**config.mk**
```make
export PLATFORM = asap7
export DESIGN_NAME = in3_pattern_gen_flat
export DESIGN_NICKNAME = d
export VERILOG_FILES = /design/src/rtl/in3_pattern_gen_if.sv /design/src/rtl/in3_pattern_gen.sv /design/src/flat_wrapper.sv
export SDC_FILE = /design/constraint.sdc
export NUM_CORES = 1
export LEC_CHECK = 0
export BUFFER_PORTS_ARGS = -buffer_cell BUFx4_ASAP7_75t_R
export CORE_UTILIZATION = 55
export CORNER = BC
export CTS_CLUSTER_SIZE = 8
export DETAILED_ROUTE_END_ITERATION = 10
export PLACE_DENSITY_LB_ADDON = 0.08
export SLEW_MARGIN = 15
export SYNTH_ARGS = -nofsm -noshare
export SYNTH_HDL_FRONTEND = slang
export SYNTH_SLANG_ARGS = --single-unit
```
**constraint.sdc**
```tcl
# times in ps, capacitances in fF
create_clock -name clk -period 200 [get_ports clk]
set_clock_uncertainty 10 [all_clocks]
set_input_delay 40 -clock clk [delete_from_list [all_inputs] [get_ports clk]]
set_output_delay 40 -clock clk [all_outputs]
set_load 1 [all_outputs]
```
**src/rtl/in3_pattern_gen_if.sv**
```systemverilog
// rtl/in3_pattern_gen_if.sv - control/pattern bundle for in3_pattern_gen
// PATTERN_CHECK_EN adds the OR-gate return path and checker results.
interface in3_pattern_gen_if;
  logic       start;
  logic       a;
  logic       b;
  logic       c;
  logic       busy;
  logic       done;
`ifdef PATTERN_CHECK_EN
  logic       or_in;
  logic [3:0] err_cnt;
  logic       pass;

  modport master (input start, input or_in,
                  output a, output b, output c, output busy, output done,
                  output err_cnt, output pass);
  modport slave  (output start, output or_in,
                  input a, input b, input c, input busy, input done,
                  input err_cnt, input pass);
`else
  modport master (input start,
                  output a, output b, output c, output busy, output done);
  modport slave  (output start,
                  input a, input b, input c, input busy, input done);
`endif
endinterface

```
**src/rtl/in3_pattern_gen.sv**
```systemverilog
// rtl/in3_pattern_gen.sv - sweeps {a,b,c} through 000..111, HOLD_CYCLES clocks each
// Optional OR-gate response checker enabled by PATTERN_CHECK_EN.
module in3_pattern_gen #(
  parameter int HOLD_CYCLES = 10
) (
  input logic              clk,
  input logic              rst_n,
  in3_pattern_gen_if.master bus
);

  typedef enum logic [1:0] {IDLE, RUN, DONE} state_t;

  localparam logic [7:0] HOLD_LAST = 8'(HOLD_CYCLES - 1);

  state_t     state_q, state_d;
  logic [7:0] hold_q, hold_d;
  logic [2:0] pat_q, pat_d;
  logic       busy_q, busy_d;
  logic       done_q, done_d;
  logic       window_end;

`ifdef PATTERN_CHECK_EN
  logic [3:0] err_q, err_d;
  logic       pass_q, pass_d;
`endif

  assign window_end = (hold_q == HOLD_LAST);

  always_comb begin
    state_d = state_q;
    hold_d  = hold_q;
    pat_d   = pat_q;
    busy_d  = busy_q;
    done_d  = 1'b0;
`ifdef PATTERN_CHECK_EN
    err_d   = err_q;
    pass_d  = 1'b0;
`endif
    unique case (state_q)
      IDLE: begin
        if (bus.start) begin
          state_d = RUN;
          busy_d  = 1'b1;
          hold_d  = 8'd0;
          pat_d   = 3'd0;
`ifdef PATTERN_CHECK_EN
          err_d   = 4'd0;
`endif
        end
      end
      RUN: begin
`ifdef PATTERN_CHECK_EN
        // The gate response is judged once, at the end of each hold window.
        if (window_end && (bus.or_in != (|pat_q)) && (err_q != 4'd8)) begin
          err_d = err_q + 4'd1;
        end
`endif
        if (window_end) begin
          hold_d = 8'd0;
          if (pat_q == 3'd7) begin
            state_d = DONE;
            busy_d  = 1'b0;
            done_d  = 1'b1;
            pat_d   = 3'd0;
`ifdef PATTERN_CHECK_EN
            pass_d  = (err_d == 4'd0);
`endif
          end else begin
            pat_d = pat_q + 3'd1;
          end
        end else begin
          hold_d = hold_q + 8'd1;
        end
      end
      DONE: begin
        state_d = IDLE;
      end
      default: begin
        state_d = IDLE;
        busy_d  = 1'b0;
        pat_d   = 3'd0;
      end
    endcase
  end

  always_ff @(posedge clk or negedge rst_n) begin
    if (!rst_n) begin
      state_q <= IDLE;
      hold_q  <= 8'd0;
      pat_q   <= 3'd0;
      busy_q  <= 1'b0;
      done_q  <= 1'b0;
`ifdef PATTERN_CHECK_EN
      err_q   <= 4'd0;
      pass_q  <= 1'b0;
`endif
    end else begin
      state_q <= state_d;
      hold_q  <= hold_d;
      pat_q   <= pat_d;
      busy_q  <= busy_d;
      done_q  <= done_d;
`ifdef PATTERN_CHECK_EN
      err_q   <= err_d;
      pass_q  <= pass_d;
`endif
    end
  end

  assign bus.a    = pat_q[2];
  assign bus.b    = pat_q[1];
  assign bus.c    = pat_q[0];
  assign bus.busy = busy_q;
  assign bus.done = done_q;
`ifdef PATTERN_CHECK_EN
  assign bus.err_cnt = err_q;
  assign bus.pass    = pass_q;
`endif

endmodule

```
**src/flat_wrapper.sv**
```systemverilog
// flat-port wrapper written by rule: the top's interface ports become plain ports
module in3_pattern_gen_flat 
#(
  parameter int HOLD_CYCLES = 10
)
  (clk, rst_n, bus_start, bus_a, bus_b, bus_c, bus_busy, bus_done);
  in3_pattern_gen_if bus_i ();
  input logic clk;
  input logic rst_n;
  input wire logic [$bits(bus_i.start)-1:0] bus_start;
  output wire logic [$bits(bus_i.a)-1:0] bus_a;
  output wire logic [$bits(bus_i.b)-1:0] bus_b;
  output wire logic [$bits(bus_i.c)-1:0] bus_c;
  output wire logic [$bits(bus_i.busy)-1:0] bus_busy;
  output wire logic [$bits(bus_i.done)-1:0] bus_done;
  assign bus_i.start = bus_start;
  assign bus_a = bus_i.a;
  assign bus_b = bus_i.b;
  assign bus_c = bus_i.c;
  assign bus_busy = bus_i.busy;
  assign bus_done = bus_i.done;
  in3_pattern_gen #(.HOLD_CYCLES(HOLD_CYCLES)) u_core (.clk(clk), .rst_n(rst_n), .bus(bus_i));
endmodule
```
==> results_dict.tcl, run 1 <==
set metrics [dict create \
    status "finished, final reports clean" \
    via_per_inst 6.30 \
    dp_hpwl_microns 182 \
    routed_wl_microns 238 \
    peakVddDrop_mv 10.5 \
    setup.worst_path.end_class "flip-flop" \
    min_path_type "input pin to async pin" \
    die_w_microns 6.95 \
    io_buffers 7 \
    reg2reg_from "u_core.hold_q[0]$_DFFE_PN0P_" \
    synthCells 94 \
    relSlewSlack_pct 83.9 \
    diodes 0 \
    grt_overflow 0 \
    finalSetupViolCount 0 \
    vias 989 \
    crit_fanout 6 \
    cts_buffers 3 \
    cts.sinks 15 \
    grt_usage_pct 6.50 \
    coreArea_sq_um 23.9 \
    final_util_pct 68.9 \
    fill_cells 135 \
    drt_iter0_markers 8 \
    path_class "flip-flop to flip-flop" \
    grt_max_degree 16 \
    wire_per_inst_microns 1.52 \
    cts_buffer_depth 2 \
    rrSetupSlack_ps 13 \
    syn_area_per_cell_sq_um 0.143 \
    row_count 18 \
    seq_area_sq_um 5.69 \
    final_net_count 125 \
    clkTransAtPathRegs_ps 22 \
    clock_latency_ps 33 \
    min_period_ps 187 \
    grt_pass1_vias 927 \
    power_density_nw_per_um2 29700 \
    layout-drive-gt1-share_pct 33.1 \
    fmaxAchievable_mhz 5350 \
    ys_seq_elements 15 \
    leakage_uw 0.00838 \
    ys_types 31 \
    ant_nets 0 \
    finalHoldViolCount 0 \
    cts_tree "built" \
    grt_pass1_wl_microns 408 \
    h-tree-depth 1 \
    num_io_pins 8 \
    required_ps 210 \
    syn_to_final_growth_pct 22.0 \
    fp.dieH_microns 6.95 \
    worstSetupStartpointType "flip-flop" \
    initial_core_util_pct 56.5 \
    grt_setup_unrepaired "no" \
    gp_congestion 0.496 \
    dr.pass1.iters 2 \
    setup_tns_ps 0 \
    die_area_sq_um 48.3 \
    worst_pin_slew_ps 51.6 \
    synth_area_leader_cell "DFFASRHQNx1" \
    rr_worst_depth 4 \
    min_period_over_period_pct 93.5 \
    maxCapViolCount 0 \
    arrival_ps 197 \
    drc 0 \
    reg2reg_to "u_core.hold_q[6]$_DFFE_PN0P_" \
    syn-cell-area_sq_um 13.5 \
    ys_warn_count 1 \
    synth_seq_area_share_pct 42.2 \
    synth_area_leaders "DFFASRHQNx1, AO31x2, INVx1" \
    cts_root_buf "BUFx2" \
    yosysTopAreaCellShare_pct 42.2 \
    slew_violations 0 \
    multi_input_area_sq_um 6.79 \
]
## sequential cells by signal (all words and copies together), names as in the netlist
register and count:
u_core.state_q 2, u_core.pat_q 3, u_core.hold_q 8, u_core.bus.done 1, u_core.bus.busy 1
## where the power goes
part           total, uW  switching, uW  internal [uW]
logic                215            104            111
registers            181           39.5            141
clock network       92.8           38.9           53.9
## layout by cell type (no fill, tap or decap), drive strengths merged, types with 5 or more instances in the layout
cell,netlist,layout
NAND2,6,6
BUF,2,15
DFFASRHQN,15,15
TIEHI,1,15
INV,16,16
OAI21,5,5
OR4,5,5
## critical path, cell delays in order (launching register included)
cell         delay [ps]
DFFASRHQNx1          60
OR4x2                43
OR5x1                37
OAI21x1               7
AO22x2               16
## layer usage
metal | global-route usage [%] | vias up | routed length, microns | share of wire (%)
M1 | - | 377 | - | -
M2 | 13.7 | 555 | 91 | 38
M3 | 13.9 | 46 | 125 | 53
M4 | 2.89 | 11 | 16 | 6.7
M5 | 1.13 | 0 | 4 | 1.7
M6 | 0 | 0 | 0 | 0
M7 | 0 | - | 0 | 0
## cell type report
class / count / share of cell area [%]
Sequential cell: 15 / 34.6
Tap cell: 36 / 6.38
Inverter: 16 / 4.61
Timing Repair Buffer: 11 / 6.38
Multi-Input combinational cell: 60 / 41.3
Tie cell: 15 / 3.99
Clock buffer: 4 / 2.75
## worst max path at each step
stage                                 startpoint                            to  slack (ps)
floorplan           u_core.hold_q[0]$_DFFE_PN0P_  u_core.hold_q[6]$_DFFE_PN0P_          23
global placement    u_core.hold_q[0]$_DFFE_PN0P_  u_core.hold_q[6]$_DFFE_PN0P_          20
detailed placement  u_core.hold_q[0]$_DFFE_PN0P_  u_core.hold_q[6]$_DFFE_PN0P_          17
CTS                 u_core.hold_q[0]$_DFFE_PN0P_  u_core.hold_q[6]$_DFFE_PN0P_          13
global route        u_core.hold_q[0]$_DFFE_PN0P_  u_core.hold_q[6]$_DFFE_PN0P_          10
finish              u_core.hold_q[0]$_DFFE_PN0P_  u_core.hold_q[6]$_DFFE_PN0P_          13
## cells in the mapped netlist
| cell type | number |
|---|---|
| AO22x2 | 1 |
| AO22x1 | 1 |
| OR3x4 | 1 |
| INVx4 | 1 |
| OAI21x1 | 5 |
| AND4x2 | 1 |
| AND3x1 | 3 |
| DFFASRHQNx1 | 15 |
| AOI21x1 | 2 |
| AND5x1 | 2 |
| OR4x1 | 4 |
| OA21x2 | 4 |
| OA211x2 | 4 |
| INVx2 | 1 |
| INVx1 | 14 |
| AO21x1 | 4 |
| BUFx3 | 1 |
| NAND2x1 | 6 |
| AO221x2 | 1 |
| AND2x2 | 4 |
| OR3x2 | 1 |
| AND4x1 | 3 |
| TIEHIx1 | 1 |
| XNOR2x2 | 1 |
| OR4x2 | 1 |
| OA221x2 | 1 |
| BUFx4f | 1 |
| OR5x1 | 2 |
| OR3x1 | 2 |
| NOR2x1 | 3 |
| AO31x2 | 3 |
## what timing repair did
item                                   in CTS  in global routing
hold buffers                                1                  0
endpoints found under the hold margin      15                  0
gates resized for setup                     0                  0
setup buffers                               0                  0
setup endpoints to repair                   0                  0
## per-stage QoR
stage,hold slack [ps],power (uW),instance area [sq um],setup slack [ps],std cells
2_1_floorplan,13.1,347,14.1,22.7,108
4_1_cts,8.77,488,16.4,13.1,157
5_1_grt,8.90,503,16.4,10.4,157
6_report,8.62,489,16.4,13.0,157
3_5_place_dp,39.6,397,15.9,17.4,152
3_3_place_gp,39.6,395,15.9,19.6,152
## logic make-up after synthesis
kind of cell | synth area share [%]
AO/OA/AOI/OAI | 25.3
buffers and inverters | 7.14
other | 0.324
flip-flops | 42.2
XOR/XNOR | 1.19
AND/OR/NAND/NOR | 23.9
No activity file was read; power rests on OpenSTA's default activity.
==> run 2, diff against run 1 <==
Clock period 200 ps to 175 ps, I/O delays scaled along.
==> run 2 against run 1 <==
Non-clock buffer count grew 9. Via count grew 1.3%. Sequential share of layout area shrank 1.3 points. Combinational power grew 32%. Critical endpoint is now u_core.state_q[1]$_DFFE_PN0P_.
==> results_dict.tcl, run 2 (synthesized netlist as in run 1, its figures left out) <==
set metrics [dict create \
    final_cell_mix "DFFASRHQNx1, TIEHIx1, INVx1" \
    drc 0 \
    crit_fanout 5 \
    grt_overflow 0 \
    setup.worst_path.end_class "flip-flop" \
    top_regs "u_core.hold_q x8, u_core.pat_q x3, u_core.state_q x2" \
    power_density_nw_per_um2 32500 \
    initial_core_util_pct 56.5 \
    vias 1002 \
    finalSetupViolCount 0 \
    cts_buffers 3 \
    h-tree-depth 1 \
    coreArea_sq_um 23.9 \
    place_area_sq_um 16.6 \
    grt_usage_pct 6.94 \
    cts_tree "built" \
    fp.dieH_microns 6.95 \
    worstSetupStartpointType "flip-flop" \
    min_period_over_period_pct 97.9 \
    diodes 0 \
    min_period_ps 171 \
    wl_m4_microns 26 \
    largest_reg_flops 8 \
    layout-drive-gt1-share_pct 37.7 \
    peakVddDrop_mv 12.6 \
    maxCapViolCount 0 \
    leakage_uw 0.00906 \
    arrival_ps 181 \
    cp.depth 4 \
    cp_cell_sequence "INVx1 -> AND4x1 -> AND3x1 -> AND2x2" \
    critPathBufInv 1 \
    cts.sinks 15 \
    relSlewSlack_pct 86.5 \
    via_per_inst 6.04 \
    row_count 18 \
    status "finished, final reports clean" \
    dr.pass1.iters 3 \
    grt_setup_unrepaired "no" \
    rrSetupSlack_ps 4 \
    clkTransAtPathRegs_ps 19 \
    clock_latency_ps 32 \
    fmaxAchievable_mhz 5840 \
    cts_buffer_depth 2 \
    critical-path-top-delay-family "simple AND/OR/NAND/NOR gates" \
    max_stage_delay_ps 52 \
    gp_congestion 0.483 \
    num_io_pins 8 \
    regMostFlops "u_core.hold_q" \
    slowest_stage "DFFASRHQNx1" \
    final_util_pct 71.5 \
    drt_iter0_markers 39 \
    postLayoutCellArea_sq_um 17.1 \
    grt_max_degree 16 \
    syn_to_final_growth_pct 26.6 \
    min_path_type "input pin to async pin" \
    cts_root_buf "BUFx2" \
    wl_m3_microns 133 \
    route.layer.m2.wl_microns 86 \
    finalHoldViolCount 0 \
    worst_pin_slew_ps 43.3 \
    dp_hpwl_microns 194 \
    grt_pass1_wl_microns 428 \
    die_area_sq_um 48.3 \
    wire_per_inst_microns 1.54 \
    io_buffers 7 \
    path_class "flip-flop to flip-flop" \
    ant_nets 0 \
    slew_violations 0 \
    routed_wl_microns 255 \
    final_net_count 134 \
    required_ps 184 \
    grt_pass1_vias 962 \
    die_w_microns 6.95 \
    rr_worst_depth 4 \
    fill_cells 134 \
]
run 2: changes by cell type in the layout (fill, tap and decap cells not counted), sizes merged:
cell,delta
BUF,+9
run 2: worst paths after layout:
path	start	to
setup / recovery	u_core.hold_q[0]$_DFFE_PN0P_	u_core.state_q[1]$_DFFE_PN0P_
hold / removal	rst_n	u_core.hold_q[6]$_DFFE_PN0P_
setup reg to reg	u_core.hold_q[0]$_DFFE_PN0P_	u_core.state_q[1]$_DFFE_PN0P_
hold reg to reg	u_core.bus.busy$_DFFE_PN0P_	u_core.bus.busy$_DFFE_PN0P_
max in group asynchronous	rst_n	u_core.state_q[0]$_DFFE_PN0P_
min in group clk	bus_start	u_core.hold_q[0]$_DFFE_PN0P_
run 2: layout make-up:
class | instances | area (sq um) | share of cell area, %
multi-input cells | 60 | 6.79 | 39.8
tie cells | 15 | 0.656 | 3.84
flip-flops and latches | 15 | 5.69 | 33.3
repair buffers | 20 | 1.84 | 10.8
clock buffers | 4 | 0.292 | 1.71
inverters | 16 | 0.758 | 4.44
well taps | 36 | 1.05 | 6.15
run 2: power by group:
part | internal, uW | switching [uW]
logic | 150 | 133
registers | 162 | 38.6
clock network | 30.5 | 40.6
total | 342 | 213
run 2: layer usage:
layer	vias up	GRT usage, %	part of all wire, %
M7	-	0	0
M6	0	0	0
M5	0	2.78	3.1
M4	10	1.45	10
M3	65	14.5	52
M2	532	15.2	34
M1	395	-	-
run 2: stage by stage:
step                hold WS (ps)  total power [uW]  setup TNS (ps)  cells  worst slack, ps
CTS                         4.47               555               0    166             4.09
detailed placement          34.6               477               0    160             5.62
global placement            34.6               473               0    160             7.14
finish                      4.81               555               0    166             3.69
floorplan                   8.10               396          -0.628    108           -0.628
global route                4.59               574               0    166             1.05
run 2: timing repair:
action,4_1_cts,5_1_grt
endpoints found under the setup margin,1,0
hold buffers,1,0
setup buffers,1,0
endpoints found under the hold margin,15,0
resized for setup,0,0
==> run 3, diff against run 2 <==
Settings changed: RECOVER_POWER from default to 50.
==> run 3 against run 2 <==
Sequential cell count unchanged. Combinational power barely moved. Largest cell class unchanged. Largest power group unchanged. First-iteration DRC count did not move. Critical path type unchanged.
==> results_dict.tcl, run 3 (synthesized netlist as in run 1, its figures left out) <==
set metrics [dict create \
    ant_nets 0 \
    fmaxAchievable_mhz 5840 \
    path_class "flip-flop to flip-flop" \
    finalSetupViolCount 0 \
    dr.pass1.iters 3 \
    grt_pass1_vias 962 \
    die_area_sq_um 48.3 \
    syn_to_final_growth_pct 26.4 \
    grt_max_degree 16 \
    grt_overflow 0 \
    via_per_inst 6.04 \
    cts_root_buf "BUFx2" \
    grt_setup_unrepaired "no" \
    gp_congestion 0.483 \
    p_comb_share_pct 51.0 \
    seqPwrFrac_pct 36.2 \
    min_period_ps 171 \
    power.share.clock_pct 12.8 \
    initial_core_util_pct 56.5 \
    cts.sinks 15 \
    leakage_uw 0.00903 \
    post_cts_resized 0 \
    finalNonFillerCells 166 \
    setup.worst_path.end_class "flip-flop" \
    drt_iter0_markers 39 \
    critPathBufInv 1 \
    cts_buffers 3 \
    cts_tree "built" \
    diodes 0 \
    required_ps 184 \
    critical-path-top-delay-family "simple AND/OR/NAND/NOR gates" \
    max_stage_delay_ps 52 \
    dp_hpwl_microns 194 \
    clkTransAtPathRegs_ps 19 \
    min_period_over_period_pct 97.9 \
    min_path_type "input pin to async pin" \
    p_sw_share_pct 38.4 \
    maxCapViolCount 0 \
    p_int_uw 342 \
    io_buffers 7 \
    largest_reg_flops 8 \
    drc 0 \
    top_regs "u_core.hold_q x8, u_core.pat_q x3, u_core.state_q x2" \
    num_io_pins 8 \
    hold_ws_ps 7.55 \
    arrival_ps 181 \
    h-tree-depth 1 \
    peakVddDrop_mv 12.6 \
    power_density_nw_per_um2 32500 \
    grt_pass1_wl_microns 428 \
    regMostFlops "u_core.hold_q" \
    cp_cell_sequence "INVx1 -> AND4x1 -> AND3x1 -> AND2x2" \
    crit_fanout 5 \
    cts_buffer_depth 2 \
    worstSetupStartpointType "flip-flop" \
    vias 1002 \
    worst_pin_slew_ps 47.1 \
    coreArea_sq_um 23.9 \
    final_net_count 134 \
    final_cell_mix "DFFASRHQNx1, TIEHIx1, INVx1" \
    die_w_microns 6.95 \
    wire_per_inst_microns 1.54 \
    routed_wl_microns 255 \
    row_count 18 \
    slew_violations 0 \
    grt_usage_pct 6.94 \
    relSlewSlack_pct 85.3 \
    switchingPower_uw 213 \
    dp.cells 160 \
    clock_latency_ps 32 \
    layout-drive-gt1-share_pct 37.7 \
    fp.dieH_microns 6.95 \
    finalHoldViolCount 0 \
    slowest_stage "DFFASRHQNx1" \
    status "finished, final reports clean" \
]
## run 3: cell count changes in the layout (fill, tap and decap cells not counted)
cell / previous run / this run
BUFx2: 5 / 6
BUFx4: 7 / 6
## run 3: layout make-up
type	count	area (sq um)
Clock buffer	4	0.292
Fill cell	135	6.84
Inverter	16	0.758
Multi-Input combinational cell	60	6.79
Sequential cell	15	5.69
Tap cell	36	1.05
Tie cell	15	0.656
Timing Repair Buffer	20	1.81
## run 3: per-stage QoR
step                total power [uW]  setup TNS [ps]  area [sq um]  utilization, %  setup WS [ps]
floorplan                        396          -0.628          14.1               -         -0.628
global placement                 473               0          16.6            69.6           7.14
finish                           554               0          17.0            71.4           3.69
detailed placement               477               0          16.6            69.6           5.62
global route                     574               0          17.0            71.4           1.05
CTS                              555               0          17.1            71.5           4.09
## run 3: final timing paths
kind,startpoint,end,slack [ps],cells after the start
max,u_core.hold_q[0]$_DFFE_PN0P_,u_core.state_q[1]$_DFFE_PN0P_,4,4
min,rst_n,u_core.hold_q[6]$_DFFE_PN0P_,8,2
max reg2reg,u_core.hold_q[0]$_DFFE_PN0P_,u_core.state_q[1]$_DFFE_PN0P_,4,4
min reg2reg,u_core.bus.busy$_DFFE_PN0P_,u_core.bus.busy$_DFFE_PN0P_,42,2
max in group asynchronous,rst_n,u_core.bus.busy$_DFFE_PN0P_,137,2
min in group clk,bus_start,u_core.hold_q[0]$_DFFE_PN0P_,22,3
## run 3: layer usage
layer  routed length, microns  vias to the layer above  global-route usage (%)
M3                        133                       65                    14.5
M1                          -                      395                       -
M6                          0                        0                       0
M4                         26                       10                    1.45
M2                         86                      532                    15.2
M7                          0                        -                       0
M5                          8                        0                    2.78
## run 3: worst register-to-register path, stage by stage (launching register included)
cell and delay [ps]:
DFFASRHQNx1 52, INVx1 14, AND4x1 36, AND3x1 28, AND2x2 18
## run 3: power groups by stage
| stage | clock [uW] | combinational [uW] | sequential, uW |
|---|---|---|---|
| after floorplan | 0 | 186 | 211 |
| after global placement | 0 | 266 | 207 |
| after detailed placement | 0 | 269 | 208 |
| after CTS | 72.8 | 282 | 200 |
| after global routing | 76.7 | 294 | 204 |
| final | 71.1 | 283 | 201 |
## run 3: repair_timing
action / in CTS / in global routing
setup endpoints to repair: 1 / 0
setup buffers: 1 / 0
hold buffers: 1 / 0
hold endpoints to repair: 15 / 0
